$ cat src/rtl/apb_mem_arbiter_if.sv
// APB bus bundle between the arbiter (master) and the memory (slave).
interface apb_mem_arbiter_if #(
    parameter int ADDR_WIDTH = 16,
    parameter int DATA_WIDTH = 32
);
    logic                  PSEL;
    logic                  PENABLE;
    logic                  PWRITE;
    logic [ADDR_WIDTH-1:0] PADDR;
    logic [DATA_WIDTH-1:0] PWDATA;
    logic [DATA_WIDTH-1:0] PRDATA;
    logic                  PREADY;

    modport master (
        output PSEL, PENABLE, PWRITE,
        output PADDR, PWDATA,
        input  PRDATA, PREADY
    );

    modport slave (
        input  PSEL, PENABLE, PWRITE,
        input  PADDR, PWDATA,
        output PRDATA, PREADY
    );
endinterface

$ cat src/rtl/apb_mem_arbiter.sv
// Two-requester round-robin arbiter driving a single APB master port,
// with a wait-state timeout that aborts stalled transfers.
module apb_mem_arbiter #(
    parameter int ADDR_WIDTH = 16,
    parameter int DATA_WIDTH = 32,
    parameter int TIMEOUT    = 15
) (
    input  logic                    PCLK,
    input  logic                    PRESETn,
    input  logic [1:0]              req_valid,
    input  logic [1:0]              req_write,
    input  logic [2*ADDR_WIDTH-1:0] req_addr,
    input  logic [2*DATA_WIDTH-1:0] req_wdata,
    output logic [1:0]              req_done,
    output logic                    req_err,
    output logic [DATA_WIDTH-1:0]   rdata,
    output logic [1:0]              gnt,
    apb_mem_arbiter_if.master       apb
);
    localparam int CW = $clog2(TIMEOUT + 1);
    localparam logic [CW-1:0] TO = CW'(TIMEOUT);

    typedef enum logic [1:0] {IDLE, SETUP, ACCESS} state_t;

    state_t        state;
    logic [CW-1:0] wait_cnt;
    logic [CW-1:0] wait_next;
    logic          last;
    logic [1:0]    elig;
    logic          pick;

    // The requester finishing this cycle still holds req_valid; mask it
    // so it is not granted twice for one request.
    always_comb begin
        elig      = req_valid & ~req_done;
        pick      = (elig == 2'b11) ? ~last : elig[1];
        wait_next = wait_cnt + 1'b1;
    end

    always_ff @(posedge PCLK or negedge PRESETn) begin
        if (!PRESETn) begin
            state       <= IDLE;
            wait_cnt    <= '0;
            last        <= 1'b1;
            gnt         <= '0;
            req_done    <= '0;
            req_err     <= 1'b0;
            rdata       <= '0;
            apb.PSEL    <= 1'b0;
            apb.PENABLE <= 1'b0;
            apb.PWRITE  <= 1'b0;
            apb.PADDR   <= '0;
            apb.PWDATA  <= '0;
        end else begin
            req_done <= '0;
            req_err  <= 1'b0;
            unique case (state)
                IDLE: begin
                    if (|elig) begin
                        state       <= SETUP;
                        wait_cnt    <= '0;
                        last        <= pick;
                        gnt         <= pick ? 2'b10 : 2'b01;
                        apb.PSEL    <= 1'b1;
                        apb.PENABLE <= 1'b0;
                        apb.PWRITE  <= req_write[pick];
                        apb.PADDR   <= pick
                            ? req_addr[2*ADDR_WIDTH-1:ADDR_WIDTH]
                            : req_addr[ADDR_WIDTH-1:0];
                        apb.PWDATA  <= pick
                            ? req_wdata[2*DATA_WIDTH-1:DATA_WIDTH]
                            : req_wdata[DATA_WIDTH-1:0];
                    end
                end
                SETUP: begin
                    state       <= ACCESS;
                    apb.PENABLE <= 1'b1;
                end
                ACCESS: begin
                    if (apb.PREADY) begin
                        state       <= IDLE;
                        gnt         <= '0;
                        req_done    <= gnt;
                        apb.PSEL    <= 1'b0;
                        apb.PENABLE <= 1'b0;
                        if (!apb.PWRITE) rdata <= apb.PRDATA;
                    end else begin
                        wait_cnt <= wait_next;
                        if (wait_next == TO) begin
                            state       <= IDLE;
                            gnt         <= '0;
                            req_done    <= gnt;
                            req_err     <= 1'b1;
                            apb.PSEL    <= 1'b0;
                            apb.PENABLE <= 1'b0;
                        end
                    end
                end
                default: state <= IDLE;
            endcase
        end
    end
endmodule
$ cat src/flat_wrapper.sv
// flat-port wrapper written by rule: the top's interface ports become plain ports
module apb_mem_arbiter_flat 
#(
    parameter int ADDR_WIDTH = 16,
    parameter int DATA_WIDTH = 32,
    parameter int TIMEOUT    = 15
)
  (PCLK, PRESETn, req_valid, req_write, req_addr, req_wdata, req_done, req_err, rdata, gnt, apb_PSEL, apb_PENABLE, apb_PWRITE, apb_PADDR, apb_PWDATA, apb_PRDATA, apb_PREADY);
  apb_mem_arbiter_if #(.ADDR_WIDTH(ADDR_WIDTH), .DATA_WIDTH(DATA_WIDTH)) apb_i ();
  input  logic PCLK;
  input  logic PRESETn;
  input  logic [1:0] req_valid;
  input  logic [1:0] req_write;
  input  logic [2*ADDR_WIDTH-1:0] req_addr;
  input  logic [2*DATA_WIDTH-1:0] req_wdata;
  output logic [1:0] req_done;
  output logic req_err;
  output logic [DATA_WIDTH-1:0] rdata;
  output logic [1:0] gnt;
  output wire logic [$bits(apb_i.PSEL)-1:0] apb_PSEL;
  output wire logic [$bits(apb_i.PENABLE)-1:0] apb_PENABLE;
  output wire logic [$bits(apb_i.PWRITE)-1:0] apb_PWRITE;
  output wire logic [$bits(apb_i.PADDR)-1:0] apb_PADDR;
  output wire logic [$bits(apb_i.PWDATA)-1:0] apb_PWDATA;
  input wire logic [$bits(apb_i.PRDATA)-1:0] apb_PRDATA;
  input wire logic [$bits(apb_i.PREADY)-1:0] apb_PREADY;
  assign apb_PSEL = apb_i.PSEL;
  assign apb_PENABLE = apb_i.PENABLE;
  assign apb_PWRITE = apb_i.PWRITE;
  assign apb_PADDR = apb_i.PADDR;
  assign apb_PWDATA = apb_i.PWDATA;
  assign apb_i.PRDATA = apb_PRDATA;
  assign apb_i.PREADY = apb_PREADY;
  apb_mem_arbiter #(.ADDR_WIDTH(ADDR_WIDTH), .DATA_WIDTH(DATA_WIDTH), .TIMEOUT(TIMEOUT)) u_core (.PCLK(PCLK), .PRESETn(PRESETn), .req_valid(req_valid), .req_write(req_write), .req_addr(req_addr), .req_wdata(req_wdata), .req_done(req_done), .req_err(req_err), .rdata(rdata), .gnt(gnt), .apb(apb_i));
endmodule
$ cat config.mk
export PLATFORM = asap7
export DESIGN_NAME = apb_mem_arbiter_flat
export DESIGN_NICKNAME = d
export VERILOG_FILES = /design/src/rtl/apb_mem_arbiter_if.sv /design/src/rtl/apb_mem_arbiter.sv /design/src/flat_wrapper.sv
export SDC_FILE = /design/constraint.sdc
export NUM_CORES = 1
export LEC_CHECK = 0
export BUFFER_PORTS_ARGS = -buffer_cell BUFx2_ASAP7_75t_R
export CAP_MARGIN = 40
export CELL_PAD_IN_SITES_DETAIL_PLACEMENT = 1
export CELL_PAD_IN_SITES_GLOBAL_PLACEMENT = 1
export CORE_MARGIN = 3
export CORE_UTILIZATION = 35
export CORNER = TC
export DETAILED_ROUTE_END_ITERATION = 8
export PLACE_DENSITY_LB_ADDON = 0.1
export SETUP_SLACK_MARGIN = 20.0
export SYNTH_ARGS = -nofsm -noshare
export SYNTH_HDL_FRONTEND = slang
export SYNTH_SLANG_ARGS = --single-unit
$ cat constraint.sdc
# times in ps, capacitances in fF
create_clock -name PCLK -period 216 [get_ports PCLK]
set_clock_uncertainty 20 [all_clocks]
set_input_delay 43.2 -clock PCLK [delete_from_list [all_inputs] [get_ports PCLK]]
set_output_delay 43.2 -clock PCLK [all_outputs]
set_load 2 [all_outputs]
==> results of run 1 <==
-- path summary, 6_finish.rpt --
kind,start,to,slack [ps],cells after the start
worst max-delay path,u_core.req_done[1]$_DFF_PN0_,u_core.apb.PWDATA[11]$_DFFE_PN0P_,-40,5
worst min-delay path,apb_PREADY,u_core.req_done[1]$_DFF_PN0_,4,4
worst max register to register,u_core.req_done[1]$_DFF_PN0_,u_core.apb.PWDATA[11]$_DFFE_PN0P_,-40,5
worst min register to register,u_core.apb.PWDATA[31]$_DFFE_PN0P_,u_core.apb.PWDATA[31]$_DFFE_PN0P_,51,2
max in group asynchronous,PRESETn,u_core.last$_DFFE_PN1P_,103,4
min in group asynchronous,PRESETn,u_core.rdata[27]$_DFFE_PN0P_,9,4
-- power by group through the flow --
stage	Combinational, mW	Sequential (mW)	Clock (mW)
2_1_floorplan	1.08	1.02	0
3_3_place_gp	1.54	1.03	0
3_5_place_dp	1.56	1.03	0
4_1_cts	2.04	0.994	0.364
5_1_grt	2.26	1.02	0.374
6_report	2.16	1.00	0.354
-- state kept, by name (all words and copies together), names as in the netlist --
register            count
u_core.apb.PWDATA      32
u_core.apb.PENABLE      1
u_core.state            2
u_core.apb.PWRITE       1
u_core.apb.PADDR       16
u_core.rdata           32
u_core.req_err          1
u_core.gnt              2
u_core.wait_cnt         4
u_core.req_done         2
u_core.last             1
u_core.apb.PSEL         1
-- logic make-up after synthesis --
logic type | after synthesis | synth area share [%]
buf+inv | 129 | 11.1
flops | 95 | 51.9
compound gates | 149 | 23.9
other cells | 1 | 0.0631
simple gates | 100 | 13.0
-- placed cells by master (no fill, tap or decap), types with 3 or more instances in the layout --
master	instances
BUFx12f	10
BUFx3	173
NOR2x2	24
BUFx4	9
NAND2x1	3
OA22x2	49
BUFx6f	21
OAI21x1	6
BUFx10	4
OAI22x1	3
INVx1	93
INVx2	5
DFFASRHQNx1	95
AO21x1	84
TIEHIx1	95
NOR2x1	11
AND2x2	50
BUFx2	297
-- routing by layer --
metal  wire length (µm)  vias to the layer above
M1                    -                     2574
M2                  943                     3780
M3                 1400                      472
M4                  379                      138
M5                  247                        4
M6                    0                        4
M7                    0                        -
-- layout make-up --
class	instances	area [µm²]
clock buffers	14	1.91
clock inverters	2	0.190
fillers	1529	74.0
inverters	98	4.36
multi-input cells	249	27.1
flip-flops and latches	95	36.0
well taps	102	2.97
tie cells	95	4.16
repair buffers	502	42.6
-- critical path: cells and delay by family (launching register included) --
family / cells / cell delay (ps)
AND/OR/NAND/NOR: 1 / 29
AO/OA/AOI/OAI: 3 / 82
buffers and inverters: 1 / 34
flip-flops: 1 / 72
-- timing repair --
item | CTS | global route
gates cloned | 7 | 1
setup buffers | 51 | 19
pin swaps | 25 | 5
setup endpoints to repair | 183 | 183
hold buffers | 164 | 0
resized for setup | 140 | 11
endpoints found under the hold margin | 97 | 0
==> run_results.csv, run 1 <==
group,metric,value,unit
timing,whs,3.66,ps
timing,hold_viol_final,0,
grt,m3_usage,16.9,%
logic_synthesis,synth_top_area_cell,"DFFASRHQNx1",
finish,areaGrowthSynthToFinish,72.1,%
timing,period_needed,256,ps
placement,place_area,93.7,µm²
clocking,cts_made_buffers,9,
placement,placed_cells,899,
clocking,cts_htree_levels,3,
clocking,tritoncts,"built",
timing,rsz0062_at_grt,"true",
detailed_routing,route.detailed.drc,0,
timing,clock.fmax,3.91,GHz
power,pwr-share-seq,28.5,%
logic_synthesis,yosys.cell_types.count,27,
grt,grt_max_degree,35,
power,p_per_area,29500,nW/µm²
finish,fin_cells,1157,
critical_path,crit_type,"reg2reg",
power,comb_power_share,61.4,%
floorplan,die_y,20.1,µm
detailed_routing,drt_iter0_markers,125,
finish,num_antenna_cells,0,
logic_synthesis,ys_seq_area_share,51.9,%
logic_synthesis,synthTopCellsByArea,"DFFASRHQNx1 (52%), AO21x1 (11%), OA22x2 (10%)",
timing,setup_tns,-4142,ps
timing,slew_headroom,73.9,%
finish,utilization,61.7,%
grt,grt-busiest-layer,"M3",
placement,globalplace.congestion,0.549,
critical_path,slowest_delay,72,ps
finish,layout-drive-gt1-share,62.2,%
critical_path,cp.arrival,286,ps
power,p_leak,96.2,nW
logic_synthesis,syn_area_per_cell,0.146,µm²
power,power.share.switching,35.4,%
power,vdd_drop_max,0.00632,V
clocking,clock_sinks,95,
critical_path,cpMaxStageDelayCell,"DFFASRHQNx1",
grt,track_usage,8.45,%
logic_synthesis,synth_ff_type,"DFFASRHQNx1",
power,total_power,3.52,mW
floorplan,die_area,403,µm²
critical_path,endpoint_kind,"flop",
floorplan,start_util,35.9,%
timing,worstMarginPinSlew,83.5,ps
critical_path,crit_required,246,ps
detailed_routing,wl_per_cell,2.57,µm
floorplan,io_pins,223,
timing,worst_slack,-39.9,ps
detailed_routing,postRouteAntennaNets,0,
grt,grt_pass1_vias,7092,
clocking,ctsLongestPathBuffers,2,
detailed_routing,wirelength,2.97,mm
grt,grt_pass1_wl,4.26,mm
floorplan,fp-row-count,51,
clocking,clk_pin_slew_worst_paths,30,ps
finish,fin_nets,1185,
logic_synthesis,yosysTopAreaCellShare,51.9,%
critical_path,cp_cell_sequence,"AO22x2, NAND3x2, BUFx6f, AO21x1, OA22x2",
critical_path,crit_path_start_kind,"flop",
logic_synthesis,ys_seq_elements,95,
placement,post-dp-hpwl,1.90,mm
status,status,"finished, violations left",
logic_synthesis,yosysWarnings,1,
logic_synthesis,syn_inst,474,
detailed_routing,viasPerCell,6.03,
clocking,root_buffer,"BUFx4",
status,violations,"setup timing",
placement,port_buffers,222,
floorplan,core_region_area,193,µm²
logic_synthesis,syn_area,69.3,µm²
timing,min_period_over_period,118,%
logic_synthesis,ys_top_cells_by_count,"DFFASRHQNx1 (95), INVx1 (95), AO21x1 (84), AND2x2 (52), OA22x2 (49)",
placement,place_ws,-35.1,ps
critical_path,cp_max_fo,17,
run,cap_violations,0,
grt,grt_util_m4,4.86,%
floorplan,die-width,20.1,µm
timing,setup_violations,180,
power,p_clk_share,10.1,%
logic_synthesis,synthArstFlopShare,100,%
detailed_routing,vias,6972,
clocking,clk_latency,66,ps
grt,gr-total-overflow,0,
detailed_routing,dr.pass1.iters,2,
timing,maxSlewViolCount,0,
power,p_sw,1.25,mW
hold_path,hold_path_class,"in2reg",
grt,use_m2,15.3,%
finish,design_area,119,µm²
power,p_int,2.27,mW
No activity file was read; power rests on OpenSTA's default activity.
==> run 2: changes to the inputs <==
- CTS_BUF_LIST: unset -> BUFx8_ASAP7_75t_R
==> run 2 against run 1 <==
  * The run still ends with setup timing unresolved
  * Routed wire length down 8.3%
  * Die area unchanged
  * Non-clock buffer count down 124
  * Critical path type unchanged
==> run_results.csv, run 2 (synthesis results as in run 1) <==
group,metric,value,unit
grt,grt_max_degree,35,
finish,reg_top3,"u_core.apb.PWDATA (32), u_core.rdata (32), u_core.apb.PADDR (16)",
floorplan,die-width,20.1,µm
detailed_routing,wirelength_m2,890,µm
finish,fill_cells,1434,
power,vdd_drop_max,0.00711,V
timing,slew_headroom,72.3,%
finish,num_antenna_cells,0,
grt,gr-total-overflow,0,
finish,mostFrequentLayoutCells,"BUFx3 (176), BUFx2 (169), DFFASRHQNx1 (95), TIEHIx1 (95), INVx1 (93)",
timing,min_period_over_period,118,%
power,total_power,3.51,mW
grt,grt_pass1_vias,6290,
clocking,tritoncts,"built",
timing,worst_slack,-38.4,ps
clocking,clock_sinks,95,
clocking,root_buffer,"BUFx8",
detailed_routing,drt_iter0_markers,146,
floorplan,fp-row-count,51,
clocking,cts_made_buffers,9,
critical_path,rr_endpoint,"u_core.apb.PWDATA[11]$_DFFE_PN0P_",
detailed_routing,wl_per_cell,2.64,µm
timing,rsz0062_at_grt,"true",
hold_path,hold_path_class,"in2reg",
placement,globalplace.congestion,0.549,
finish,utilization,57.4,%
critical_path,crit_type,"reg2reg",
detailed_routing,wirelength,2.73,mm
run,cap_violations,0,
placement,port_buffers,222,
clocking,ctsLongestPathBuffers,2,
finish,fin_nets,1061,
detailed_routing,viasPerCell,6.14,
detailed_routing,route.detailed.drc,0,
finish,regArea,36.0,µm²
detailed_routing,postRouteAntennaNets,0,
hold_path,min_from,"apb_PRDATA[8]",
critical_path,r2r_slack,-38,ps
placement,place_ws,-35.1,ps
floorplan,core_region_area,193,µm²
timing,clock.fmax,3.93,GHz
timing,whs,3.33,ps
grt,track_usage,7.64,%
critical_path,crit_path_start_kind,"flop",
timing,period_needed,254,ps
grt,grt_pass1_wl,3.83,mm
hold_path,whs_path_depth,3,
detailed_routing,dr.pass1.iters,4,
critical_path,crit_required,235,ps
floorplan,die_y,20.1,µm
clocking,cts_htree_levels,3,
timing,setup_tns,-2935,ps
finish,multi_input_area,27.5,µm²
detailed_routing,wl_m4,370,µm
power,p_per_area,31600,nW/µm²
critical_path,r2r_cells,5,
floorplan,io_pins,223,
timing,setup_violations,118,
placement,place_area,93.7,µm²
finish,design_area,111,µm²
placement,placed_cells,899,
clocking,clk_latency,55,ps
finish,final_common_cell,"BUFx3",
status,status,"finished, violations left",
placement,post-dp-hpwl,1.90,mm
hold_path,min_delay_worst_endpoint,"u_core.rdata[8]$_DFFE_PN0P_",
detailed_routing,m3WireLength,1.18,mm
critical_path,cp_max_fo,17,
timing,maxSlewViolCount,0,
critical_path,cp.arrival,273,ps
finish,areaGrowthSynthToFinish,60.0,%
critical_path,endpoint_kind,"flop",
power,p_leak,88.4,nW
floorplan,start_util,35.9,%
finish,fin_cells,1033,
critical_path,timing.rr.start,"u_core.req_done[1]$_DFF_PN0_",
detailed_routing,vias,6340,
floorplan,die_area,403,µm²
clocking,clk_pin_slew_worst_paths,20,ps
timing,hold_viol_final,0,
timing,worstMarginPinSlew,88.6,ps
status,violations,"setup timing",
finish,layout-drive-gt1-share,57.9,%
[run 2: cell count changes in the layout (fill, tap and decap cells not counted), sizes merged]
cell  change
BUF     -128
INV       +4
[run 2: worst max-delay path, stage by stage, from the launching register on]
cell and delay [ps]:
DFFASRHQNx1 69, AO22x2 38, NAND3x2 30, BUFx6f 34
AO21x1 20, OA22x2 22
[run 2: final cells by class]
cell class	count	share of cell area, %
Tap cell	102	2.68
Clock inverter	6	0.381
Timing Repair Buffer	378	30.4
Tie cell	95	3.75
Clock buffer	10	1.58
Sequential cell	95	32.5
Multi-Input combinational cell	249	24.8
Inverter	98	3.94
[run 2: layer usage]
layer	vias to the layer above	track usage, %
M1	2326	-
M2	3433	13.7
M3	416	13.8
M4	159	5.43
M5	4	5.08
M6	2	0
M7	-	0
[run 2: power by group]
part           switching [mW]  total, mW  leakage (nW)  internal (mW)
Combinational           0.937       2.15          68.7           1.21
Sequential              0.112       1.00          16.9          0.892
Clock                   0.188      0.355          2.82          0.167
[run 2: how the worst max path moves through the flow]
stage / startpoint / endpoint / slack [ps] / cells after the start
floorplan: u_core.state[1]$_DFFE_PN0P_ / u_core.rdata[10]$_DFFE_PN0P_ / -28 / 6
global placement: u_core.req_done[1]$_DFF_PN0_ / u_core.apb.PWDATA[3]$_DFFE_PN0P_ / -32 / 5
detailed placement: u_core.req_done[1]$_DFF_PN0_ / u_core.apb.PWDATA[20]$_DFFE_PN0P_ / -35 / 5
CTS: u_core.req_done[1]$_DFF_PN0_ / u_core.apb.PWDATA[1]$_DFFE_PN0P_ / -36 / 5
global route: u_core.state[1]$_DFFE_PN0P_ / u_core.rdata[6]$_DFFE_PN0P_ / -46 / 6
finish: u_core.req_done[1]$_DFF_PN0_ / u_core.apb.PWDATA[11]$_DFFE_PN0P_ / -38 / 5
[run 2: repair_timing]
item	CTS	global route
cloned	7	2
setup endpoints to repair	183	183
gates resized for setup	146	18
pin swaps	8	7
endpoints found under the hold margin	48	0
setup buffers	49	24
hold buffers	36	0
